===== src/rtl/scr1_tcm_arb_pkg.sv =====
// Shared types and lane helpers for the single-port TCM arbiter.
// Byte-enable and write-data alignment live here so the checker and top agree on width encoding.
package scr1_tcm_arb_pkg;

  typedef enum logic [1:0] {
    SCR1_MEM_RESP_NOTRDY = 2'b00,
    SCR1_MEM_RESP_RDY_OK = 2'b01,
    SCR1_MEM_RESP_RDY_ER = 2'b10
  } type_scr1_mem_resp_e;

  typedef enum logic [1:0] {
    SCR1_MEM_WIDTH_BYTE  = 2'b00,
    SCR1_MEM_WIDTH_HWORD = 2'b01,
    SCR1_MEM_WIDTH_WORD  = 2'b10,
    SCR1_MEM_WIDTH_ERROR = 2'b11
  } type_scr1_mem_width_e;

  typedef enum logic {
    SCR1_MEM_CMD_RD = 1'b0,
    SCR1_MEM_CMD_WR = 1'b1
  } type_scr1_mem_cmd_e;

  typedef enum logic [1:0] {
    RSP_NONE = 2'b00,
    RSP_IMEM = 2'b01,
    RSP_DMEM = 2'b10
  } rsp_owner_e;

  function automatic logic [3:0] calc_web(input type_scr1_mem_width_e width,
                                          input logic [1:0]           offs);
    case (width)
      SCR1_MEM_WIDTH_BYTE:  return 4'b0001 << offs;
      SCR1_MEM_WIDTH_HWORD: return 4'b0011 << offs;
      SCR1_MEM_WIDTH_WORD:  return 4'b1111;
      default:              return 4'b0000;
    endcase
  endfunction

  function automatic logic [31:0] align_wdata(input type_scr1_mem_width_e width,
                                              input logic [31:0]          wdata);
    case (width)
      SCR1_MEM_WIDTH_BYTE:  return {4{wdata[7:0]}};
      SCR1_MEM_WIDTH_HWORD: return {2{wdata[15:0]}};
      default:              return wdata;
    endcase
  endfunction

endpackage


===== src/rtl/scr1_tcm_req_chk.sv =====
// Combinational range/alignment/width check on the granted request.
// Zero latency; no state, no flow control.
module scr1_tcm_req_chk
  import scr1_tcm_arb_pkg::*;
#(
  parameter int          AW            = 16,
  parameter logic [31:0] SCR1_TCM_BASE = 32'h00480000
) (
  input  logic [31:AW]         addr_hi,
  input  logic [1:0]           addr_lo,
  input  type_scr1_mem_width_e width,
  output logic                 err
);

  localparam logic [31:0] BASE_W = SCR1_TCM_BASE;

  logic misalign;

  always_comb begin
    misalign = 1'b0;
    case (width)
      SCR1_MEM_WIDTH_HWORD: misalign = addr_lo[0];
      SCR1_MEM_WIDTH_WORD:  misalign = |addr_lo;
      default:              misalign = 1'b0;
    endcase
  end

  assign err = (addr_hi != BASE_W[31:AW]) | misalign | (width == SCR1_MEM_WIDTH_ERROR);

endmodule


===== src/rtl/scr1_tcm_sp_arb.sv =====
// Shares one single-port TCM between fetch and data ports: combinational ack, one access per cycle,
// registered response next cycle; dmem has priority until imem has been blocked STARVE_LIMIT times.
module scr1_tcm_sp_arb
  import scr1_tcm_arb_pkg::*;
#(
  parameter logic [31:0] SCR1_TCM_SIZE = 32'h00010000,
  parameter logic [31:0] SCR1_TCM_BASE = 32'h00480000,
  parameter int          STARVE_LIMIT  = 4,
  localparam int         AW            = $clog2(SCR1_TCM_SIZE)
) (
  input  logic          clk,
  input  logic          rst_n,
  input  logic          imem_req,
  input  logic [31:0]   imem_addr,
  output logic          imem_req_ack,
  output logic [31:0]   imem_rdata,
  output logic [1:0]    imem_resp,
  input  logic          dmem_req,
  input  logic          dmem_cmd,
  input  logic [1:0]    dmem_width,
  input  logic [31:0]   dmem_addr,
  input  logic [31:0]   dmem_wdata,
  output logic          dmem_req_ack,
  output logic [31:0]   dmem_rdata,
  output logic [1:0]    dmem_resp,
  output logic          mem_rena,
  output logic          mem_wena,
  output logic [3:0]    mem_web,
  output logic [AW-3:0] mem_addr,
  output logic [31:0]   mem_wdata,
  input  logic [31:0]   mem_qa
);

  logic                 grant_imem;
  logic                 grant_dmem;
  logic                 grant_any;
  logic                 win_wr;
  logic [31:0]          win_addr;
  type_scr1_mem_width_e win_width;
  logic                 req_err;
  logic [3:0]           starve_cnt;

  rsp_owner_e           rsp_owner;
  logic                 rsp_err;
  logic                 rsp_read;
  logic                 rsp_rd_ok;

  always_comb begin
    grant_imem = imem_req & (~dmem_req | (starve_cnt == 4'(STARVE_LIMIT)));
    grant_dmem = dmem_req & ~grant_imem;
    grant_any  = grant_imem | grant_dmem;
    win_addr   = grant_imem ? imem_addr : dmem_addr;
    // Fetches are always word reads, so they share the word alignment rule.
    win_width  = grant_imem ? SCR1_MEM_WIDTH_WORD : type_scr1_mem_width_e'(dmem_width);
    win_wr     = grant_dmem & (dmem_cmd == SCR1_MEM_CMD_WR);
  end

  scr1_tcm_req_chk #(
    .AW            (AW),
    .SCR1_TCM_BASE (SCR1_TCM_BASE)
  ) u_req_chk (
    .addr_hi (win_addr[31:AW]),
    .addr_lo (win_addr[1:0]),
    .width   (win_width),
    .err     (req_err)
  );

  always_comb begin
    mem_rena  = grant_any & ~req_err & ~win_wr;
    mem_wena  = grant_any & ~req_err & win_wr;
    mem_web   = mem_wena ? calc_web(win_width, win_addr[1:0]) : 4'b0000;
    mem_addr  = (mem_rena | mem_wena) ? win_addr[AW-1:2] : '0;
    mem_wdata = mem_wena ? align_wdata(win_width, dmem_wdata) : '0;
  end

  assign imem_req_ack = grant_imem;
  assign dmem_req_ack = grant_dmem;

  always_ff @(posedge clk or negedge rst_n) begin
    if (!rst_n) begin
      starve_cnt <= 4'd0;
    end else if (grant_dmem & imem_req) begin
      starve_cnt <= starve_cnt + 4'd1;
    end else begin
      starve_cnt <= 4'd0;
    end
  end

  always_ff @(posedge clk or negedge rst_n) begin
    if (!rst_n) begin
      rsp_owner <= RSP_NONE;
      rsp_err   <= 1'b0;
      rsp_read  <= 1'b0;
    end else begin
      rsp_owner <= grant_imem ? RSP_IMEM : (grant_dmem ? RSP_DMEM : RSP_NONE);
      rsp_err   <= grant_any & req_err;
      rsp_read  <= grant_any & ~win_wr;
    end
  end

  assign rsp_rd_ok = ~rsp_err & rsp_read;

  always_comb begin
    imem_resp  = SCR1_MEM_RESP_NOTRDY;
    dmem_resp  = SCR1_MEM_RESP_NOTRDY;
    imem_rdata = '0;
    dmem_rdata = '0;
    if (rsp_owner == RSP_IMEM) begin
      imem_resp  = rsp_err ? SCR1_MEM_RESP_RDY_ER : SCR1_MEM_RESP_RDY_OK;
      imem_rdata = rsp_rd_ok ? mem_qa : '0;
    end
    if (rsp_owner == RSP_DMEM) begin
      dmem_resp  = rsp_err ? SCR1_MEM_RESP_RDY_ER : SCR1_MEM_RESP_RDY_OK;
      dmem_rdata = rsp_rd_ok ? mem_qa : '0;
    end
  end

endmodule


===== config.mk =====
export PLATFORM = asap7
export DESIGN_NAME = scr1_tcm_sp_arb
export DESIGN_NICKNAME = d
export VERILOG_FILES = /design/src/rtl/scr1_tcm_arb_pkg.sv /design/src/rtl/scr1_tcm_req_chk.sv /design/src/rtl/scr1_tcm_sp_arb.sv
export SDC_FILE = /design/constraint.sdc
export NUM_CORES = 1
export LEC_CHECK = 0
export BUFFER_PORTS_ARGS = -buffer_cell BUFx2_ASAP7_75t_R
export CAP_MARGIN = 20
export CELL_PAD_IN_SITES_DETAIL_PLACEMENT = 0
export CELL_PAD_IN_SITES_GLOBAL_PLACEMENT = 1
export CORE_MARGIN = 2.5
export CORE_UTILIZATION = 25
export CORNER = WC
export CTS_CLUSTER_SIZE = 24
export DETAILED_ROUTE_END_ITERATION = 10
export GPL_TIMING_DRIVEN = 0
export PLACE_DENSITY_LB_ADDON = 0.1
export SKIP_LAST_GASP = 1
export SLEW_MARGIN = 10
export SYNTH_ARGS = -nofsm -noshare
export SYNTH_HDL_FRONTEND = slang
export SYNTH_SLANG_ARGS = --single-unit
export TNS_END_PERCENT = 1

===== constraint.sdc =====
# times in ps, capacitances in fF
create_clock -name clk -period 620 [get_ports clk]
set_clock_uncertainty 20 [all_clocks]
set_input_delay 93 -clock clk [delete_from_list [all_inputs] [get_ports clk]]
set_output_delay 93 -clock clk [all_outputs]
set_load 10 [all_outputs]

### After elaboration in Yosys (flattened, before gate mapping)

Index checks and enable logic that the tools add are counted.

* flip-flop bits (word level): 8
* word-level logic and storage cells: 53
* input port bits: 135

* equal/unequal tests: 7
* mux-type cells: 17
* shift-type cells: 2
* add/sub/neg operators: 1
* reduce and logical (&&, ||, !) cells: 2
* bitwise logic cells: 20

Operator list (count)
* 2-to-1 mux 32 bit: 5
* one-hot mux 32 bit (2 select lines): 1
* inequality test 16 x 7 -> 1 bit, second input constant: 1
* 2-to-1 mux 14 bit: 1
* 2-to-1 mux 2 bit: 6
* one-hot mux 4 bit (3 select lines): 1
* bitwise AND 1 bit: 10
* 2-to-1 mux 4 bit: 2
* == test 2 bit, second input constant: 3
* inverter 1 bit: 5
* bitwise OR 1 bit: 5
* adder 4 x 1 -> 4 bit, second input constant: 1
* == test 2 x 1 -> 1 bit, second input constant: 2
* == test 4 x 3 -> 1 bit, second input constant: 1
* << shifter 1 x 2 -> 4 bit, first input constant: 1
* << shifter 2 x 2 -> 4 bit, first input constant: 1
* zero test 2 bit: 1
* one-hot mux 1 bit (2 select lines): 1
* OR reduction 2 bit: 1

### Longest topological paths before layout

* word-level depth: 13
* depth in mapped cells: 9
* mapped depth without buffers: 6

### Hierarchy

From an unflattened synthesis, not the netlist that was laid out.

* cells, all modules: 358
* area, all modules: 35.940 µm²

By module, submodules not included
* scr1_tcm_sp_arb: times used 1, sequential area each 3.033 µm², cells each 348, area each 35.065 µm²
* scr1_tcm_req_chk: times used 1, sequential area each 0.000 µm², cells each 10, area each 0.875 µm²

### Least setup slack after synthesis

OpenSTA, ideal clock, no wires.

* path type: input to output
* start: input port dmem_addr[20]
* end: output port mem_wdata[24]
* cell stages on the path: 6
* path slack: 32.3 ps
* data arrival time: 474.7 ps
* cells stage by stage: OR4x1 OR5x1 OR3x2 NOR3x2 BUFx3 AND4x1

* longest elaborated chain between the ends: 8

Ends and longest elaborated chain
* start, declared: RTL line scr1_tcm_sp_arb.sv:21 `input logic [31:0] dmem_addr,`
* 2-to-1 mux 32 bit: RTL line scr1_tcm_sp_arb.sv:52 `win_addr = grant_imem ? imem_addr : dmem_addr;`
* inequality test 16 x 7 -> 1 bit: RTL line scr1_tcm_req_chk.sv:28 `assign err = (addr_hi != BASE_W[31:AW]) | misalign | (width == SCR1_MEM_WIDTH_ERROR);`
* bitwise OR 1 bit (2 in a row): RTL line scr1_tcm_req_chk.sv:28
* inverter 1 bit: RTL line scr1_tcm_sp_arb.sv:70 `mem_wena = grant_any & ~req_err & win_wr;`
* bitwise AND 1 bit (2 in a row): RTL line scr1_tcm_sp_arb.sv:70
* 2-to-1 mux 32 bit: RTL line scr1_tcm_sp_arb.sv:73 `mem_wdata = mem_wena ? align_wdata(win_width, dmem_wdata) : '0;`
* end, declared: RTL line scr1_tcm_sp_arb.sv:30 `output logic [31:0] mem_wdata,`

Every way passes these cells.

### Worst setup path after layout

* start: register starve_cnt[1]
* end: output port mem_wdata[10]

* longest elaborated chain between the ends: 12

Ends and longest elaborated chain
* start, declared: RTL line scr1_tcm_sp_arb.sv:41 `logic [3:0] starve_cnt;`
* start signal, assigned: RTL line scr1_tcm_sp_arb.sv:83 `starve_cnt <= starve_cnt + 4'd1;`
* == test 4 x 3 -> 1 bit *: RTL line scr1_tcm_sp_arb.sv:49 `grant_imem = imem_req & (~dmem_req | (starve_cnt == 4'(STARVE_LIMIT)));`
* bitwise OR 1 bit *: RTL line scr1_tcm_sp_arb.sv:49
* bitwise AND 1 bit *: RTL line scr1_tcm_sp_arb.sv:49
* 2-to-1 mux 2 bit / 2-to-1 mux 32 bit (equally long branches): RTL line scr1_tcm_sp_arb.sv:54, scr1_tcm_sp_arb.sv:52
* == test 2 bit (tied with other cells): RTL line scr1_tcm_req_chk.sv:21 `case (width)`
* one-hot mux 1 bit (2 select lines): RTL line scr1_tcm_req_chk.sv:21
* bitwise OR 1 bit (2 in a row): RTL line scr1_tcm_req_chk.sv:28
* inverter 1 bit: RTL line scr1_tcm_sp_arb.sv:70
* bitwise AND 1 bit (2 in a row): RTL line scr1_tcm_sp_arb.sv:70
* 2-to-1 mux 32 bit *: RTL line scr1_tcm_sp_arb.sv:73

Every way passes the cells marked *; elsewhere a longest branch is shown, timed or not.

==> summary.md <==
| Metric | Value |
|---|---|
| Synth warn | 1 |
| Worst reg2reg endpoint | rsp_err$_DFF_PN0_ |
| Largest net degree at the start of global routing | 17 |
| Final Slew Violations | 0 |
| DP HPWL | about 1.5 mm |
| Worst Setup EP | mem_wdata[10] |
| Post-synth cell types | 31 |
| GRT Total Usage | 7.25% |
| Hold Fails Final Rpt | 0 |
| Status | finished, violations left |
| Fillers | 820 |
| Die height | 16.5 um |
| DR pass1 iterations | 4 |
| Register area share after synthesis | 9.11% |
| R2r worst-path depth | 6 |
| Vias in the first global route | 4184 |
| Cell-internal power | 40.3 uW |
| Avg WL per Cell | 2.43 um |
| Max Root-Sink Buffers | 2 |
| Worst hold path type | input port to async pin |
| Worst-skew pair later-pin latency | about 65 ps |
| Critical path, cell by cell | AND2x2, AO31x2, NAND2x2, OA21x2, BUFx6f, OA211x2, BUFx2, BUFx4f |
| PwrDens | 1180 mW/mm^2 |
| Via count | ~4200 |
| Violated checks | setup timing |
| Post-Syn Area per Cell | 0.0979 sq um |
| Post-route cell area | 58.7 sq um |
| Max frequency | 1580 MHz |
| TritonCTS clock tree | done |
| Final nets | 755 |
| Cts hold-fix bufs | 0 |
| Synth top area share | 25.7% |
| Clock power share | between 10 and 15% |
| M2 Routed Length | 585 um |
| Diodes inserted | 0 |
| Worst Path Max Fanout | 6 |
| Final setup TNS | -175 ps |
| DRT antenna net count | 0 |
| Residual DRC | 0 |
| Pleak | roughly 1100 nW |
| Register share of total power | 13.4% |
| Via/cell ratio | 5.99 |
| RSZ-0062 raised after global routing | yes |
| Syn Std Cell Area | roughly 33 sq um |
| DP Area | 54.6 sq um |
| Area Growth Syn to Fin | 76.3% |
| Final period util | 102% |
| CTS Sinks | 8 |
| H-tree depth | 1 |
| Final worst slack | -11.1 ps |
| Max IR drop VDD | 0.000424 V |
| Critical path's slowest cell | DFFASRHQNx1 |
| Ports | between 200 and 300 |
| Max Cap Viol | 0 |
| Worst R2R Setup Slack | 213 ps |
| CTS clk-pin slew, worst paths | 19 ps |
| Layout cell share with drive strength beyond 1 | 79.8% |
| IO buf count | 254 |
| Worst EP required | around 500 ps |
| Register area | 3.03 sq um |
| Combinational share of power | 71.6% |
| Final Setup Violations | 26 |
| Setup crit start | starve_cnt[1]$_DFF_PN0_ |
| Slew headroom | 72.1% |
| Cells after Synth | 340 |
| CP Class | flop to output pin |
| FP Rows | 42 |
| Net switching power | 27.9 uW |
| Arr. time, crit path | 518 ps |
| DRT iter0 DRCs | between 100 and 150 |
| Hold_ws | 5.05 ps |
| Post-layout min period | 631 ps |
| Crit path launch type | flop |
| Largest cells by area after synthesis | AND2x2 (26%), DFFASRHQNx1 (9.1%), AND3x1 (8.4%) |
| Synth Flop Type | DFFASRHQNx1 |
| Clk root buf | BUFx4 |
| Die X | 16.5 um |
| GR Overflow Total | 0 |
| Die area | between 200 and 300 sq um |
| FF+latch count, synth | 8 |
| Multi-input gate area | approximately 26 sq um |
| Worst-Margin Slew | about 89 ps |
| Critical Path Max Stage Delay | between 100 and 150 ps |
| Detail Route M4 WL | 369 um |
| FFs w/ async S/R, synth | 100% |
| Sw Share | 40.2% |
| TritonCTS buffer count | 3 |
| Total Wirelength | approximately 1.7 mm |
| Initial Utilization | 25.5% |
| Cell taking the most area after synthesis | AND2x2 |
| First-pass GRT wire length | 2.51 mm |
| Worst r2r src | starve_cnt[1]$_DFF_PN0_ |
| DR WL M3 | 594 um |
| Routability cong. | 0.562 |
| Core area | approximately 130 sq um |
| CP endpoint kind | output pin |
## layer usage
metal	up-vias	track usage (%)	share of wire [%]
M7	-	0	0
M3	358	11.1	35
M1	1703	-	-
M5	2	4.11	9.2
M2	2028	13.7	34
M6	0	0	0
M4	117	7.60	22
## worst min path at each step
stage / startpoint / end
5_1_grt: rst_n / starve_cnt[1]$_DFF_PN0_
4_1_cts: rst_n / starve_cnt[1]$_DFF_PN0_
2_1_floorplan: rst_n / rsp_err$_DFF_PN0_
3_3_place_gp: rst_n / starve_cnt[3]$_DFF_PN0_
6_report: rst_n / starve_cnt[1]$_DFF_PN0_
3_5_place_dp: rst_n / starve_cnt[1]$_DFF_PN0_
## worst max-delay path: cells and delay by family (launching register included)
family / cells / cell delay (ps)
buffers and inverters: 3 / 107
AO/OA/AOI/OAI: 3 / 161
AND/OR/NAND/NOR: 2 / 77
flip-flops: 1 / 102
## Yosys cell counts (2+ instances only)
master,n
AOI21x1,2
AND2x2,98
AND4x2,14
BUFx3,14
OA21x2,14
NOR2x1,2
DFFASRHQNx1,8
OR3x1,2
OR5x1,3
AND4x1,10
AO21x1,29
OR4x1,6
NAND2x1,4
BUFx2,33
OR2x2,18
INVx1,17
XOR2x2,2
OA211x2,20
AND3x1,32
## state kept, by name (all words and copies together), names as in the netlist
| register | flops |
|---|---|
| rsp_err | 1 |
| starve_cnt | 4 |
| rsp_owner | 2 |
| rsp_read | 1 |
## repair_timing
action | CTS | global route
endpoints found under the setup margin | 52 | 52
pin swaps | 8 | 6
cloned | 6 | 0
setup buffers | 14 | 2
resized for setup | 109 | 13
## logic make-up (layout without fill, tap and decap cells)
family	Yosys count	count (layout)	share of synthesized area (%)
AND/OR/NAND/NOR	194	194	54.1
other	1	8	0.131
buffers and inverters	66	336	13.9
AO/OA/AOI/OAI	69	70	21.8
flip-flops	8	8	9.11
XOR/XNOR	2	2	0.963
## per-stage QoR
| stage | setup slack [ps] | utilization [%] | instances | total power, mW |
|---|---|---|---|---|
| floorplan | 32.3 | - | 347 | 0.0378 |
| global placement | -24.8 | 41.8 | 685 | 0.0552 |
| detailed placement | -26.8 | 41.8 | 685 | 0.0555 |
| CTS | -10.5 | 45.0 | 707 | 0.0697 |
| global route | -24.3 | 45.0 | 702 | 0.0727 |
| finish | -11.1 | 45.0 | 702 | 0.0693 |
## placed cells by master, fill, tap and decap left out
| cell | instances |
|---|---|
| OR4x1 | 6 |
| AND3x1 | 32 |
| OR5x1 | 3 |
| OR3x1 | 2 |
| BUFx2 | 237 |
| OR3x2 | 1 |
| BUFx6f | 30 |
| XOR2x2 | 2 |
| INVx1 | 17 |
| OAI21x1 | 1 |
| AO21x1 | 28 |
| AND4x1 | 10 |
| OAI22x1 | 1 |
| OA31x2 | 1 |
| TIEHIx1 | 8 |
| OA21x2 | 15 |
| AND4x2 | 14 |
| AO21x2 | 1 |
| AND2x2 | 98 |
| BUFx3 | 43 |
| NAND2x1 | 4 |
| NAND2x2 | 1 |
| NOR3x2 | 1 |
| OA211x2 | 20 |
| AO31x2 | 1 |
| OR2x2 | 18 |
| BUFx4f | 5 |
| NOR2x1 | 2 |
| AND3x2 | 1 |
| AND5x1 | 1 |
| AOI21x1 | 2 |
| DFFASRHQNx1 | 8 |
| BUFx4 | 3 |
| INVx6 | 1 |
## final cells by class
cell class / instances / share of cell area (%)
multi-input cells: 266 / 43.8
repair buffers: 275 / 37.9
plain buffers: 40 / 6.41
flip-flops and latches: 8 / 5.17
well taps: 84 / 4.17
inverters: 18 / 1.47
tie cells: 8 / 0.596
clock buffers: 3 / 0.522
## power by group through the flow
stage	registers [mW]	clock network, mW	logic (mW)
3_5_place_dp	0.00958	0	0.0460
2_1_floorplan	0.00948	0	0.0283
6_report	0.00932	0.0104	0.0496
3_3_place_gp	0.00955	0	0.0457
4_1_cts	0.00933	0.0105	0.0498
5_1_grt	0.00936	0.0110	0.0523
(Power assumes the default switching activity.)
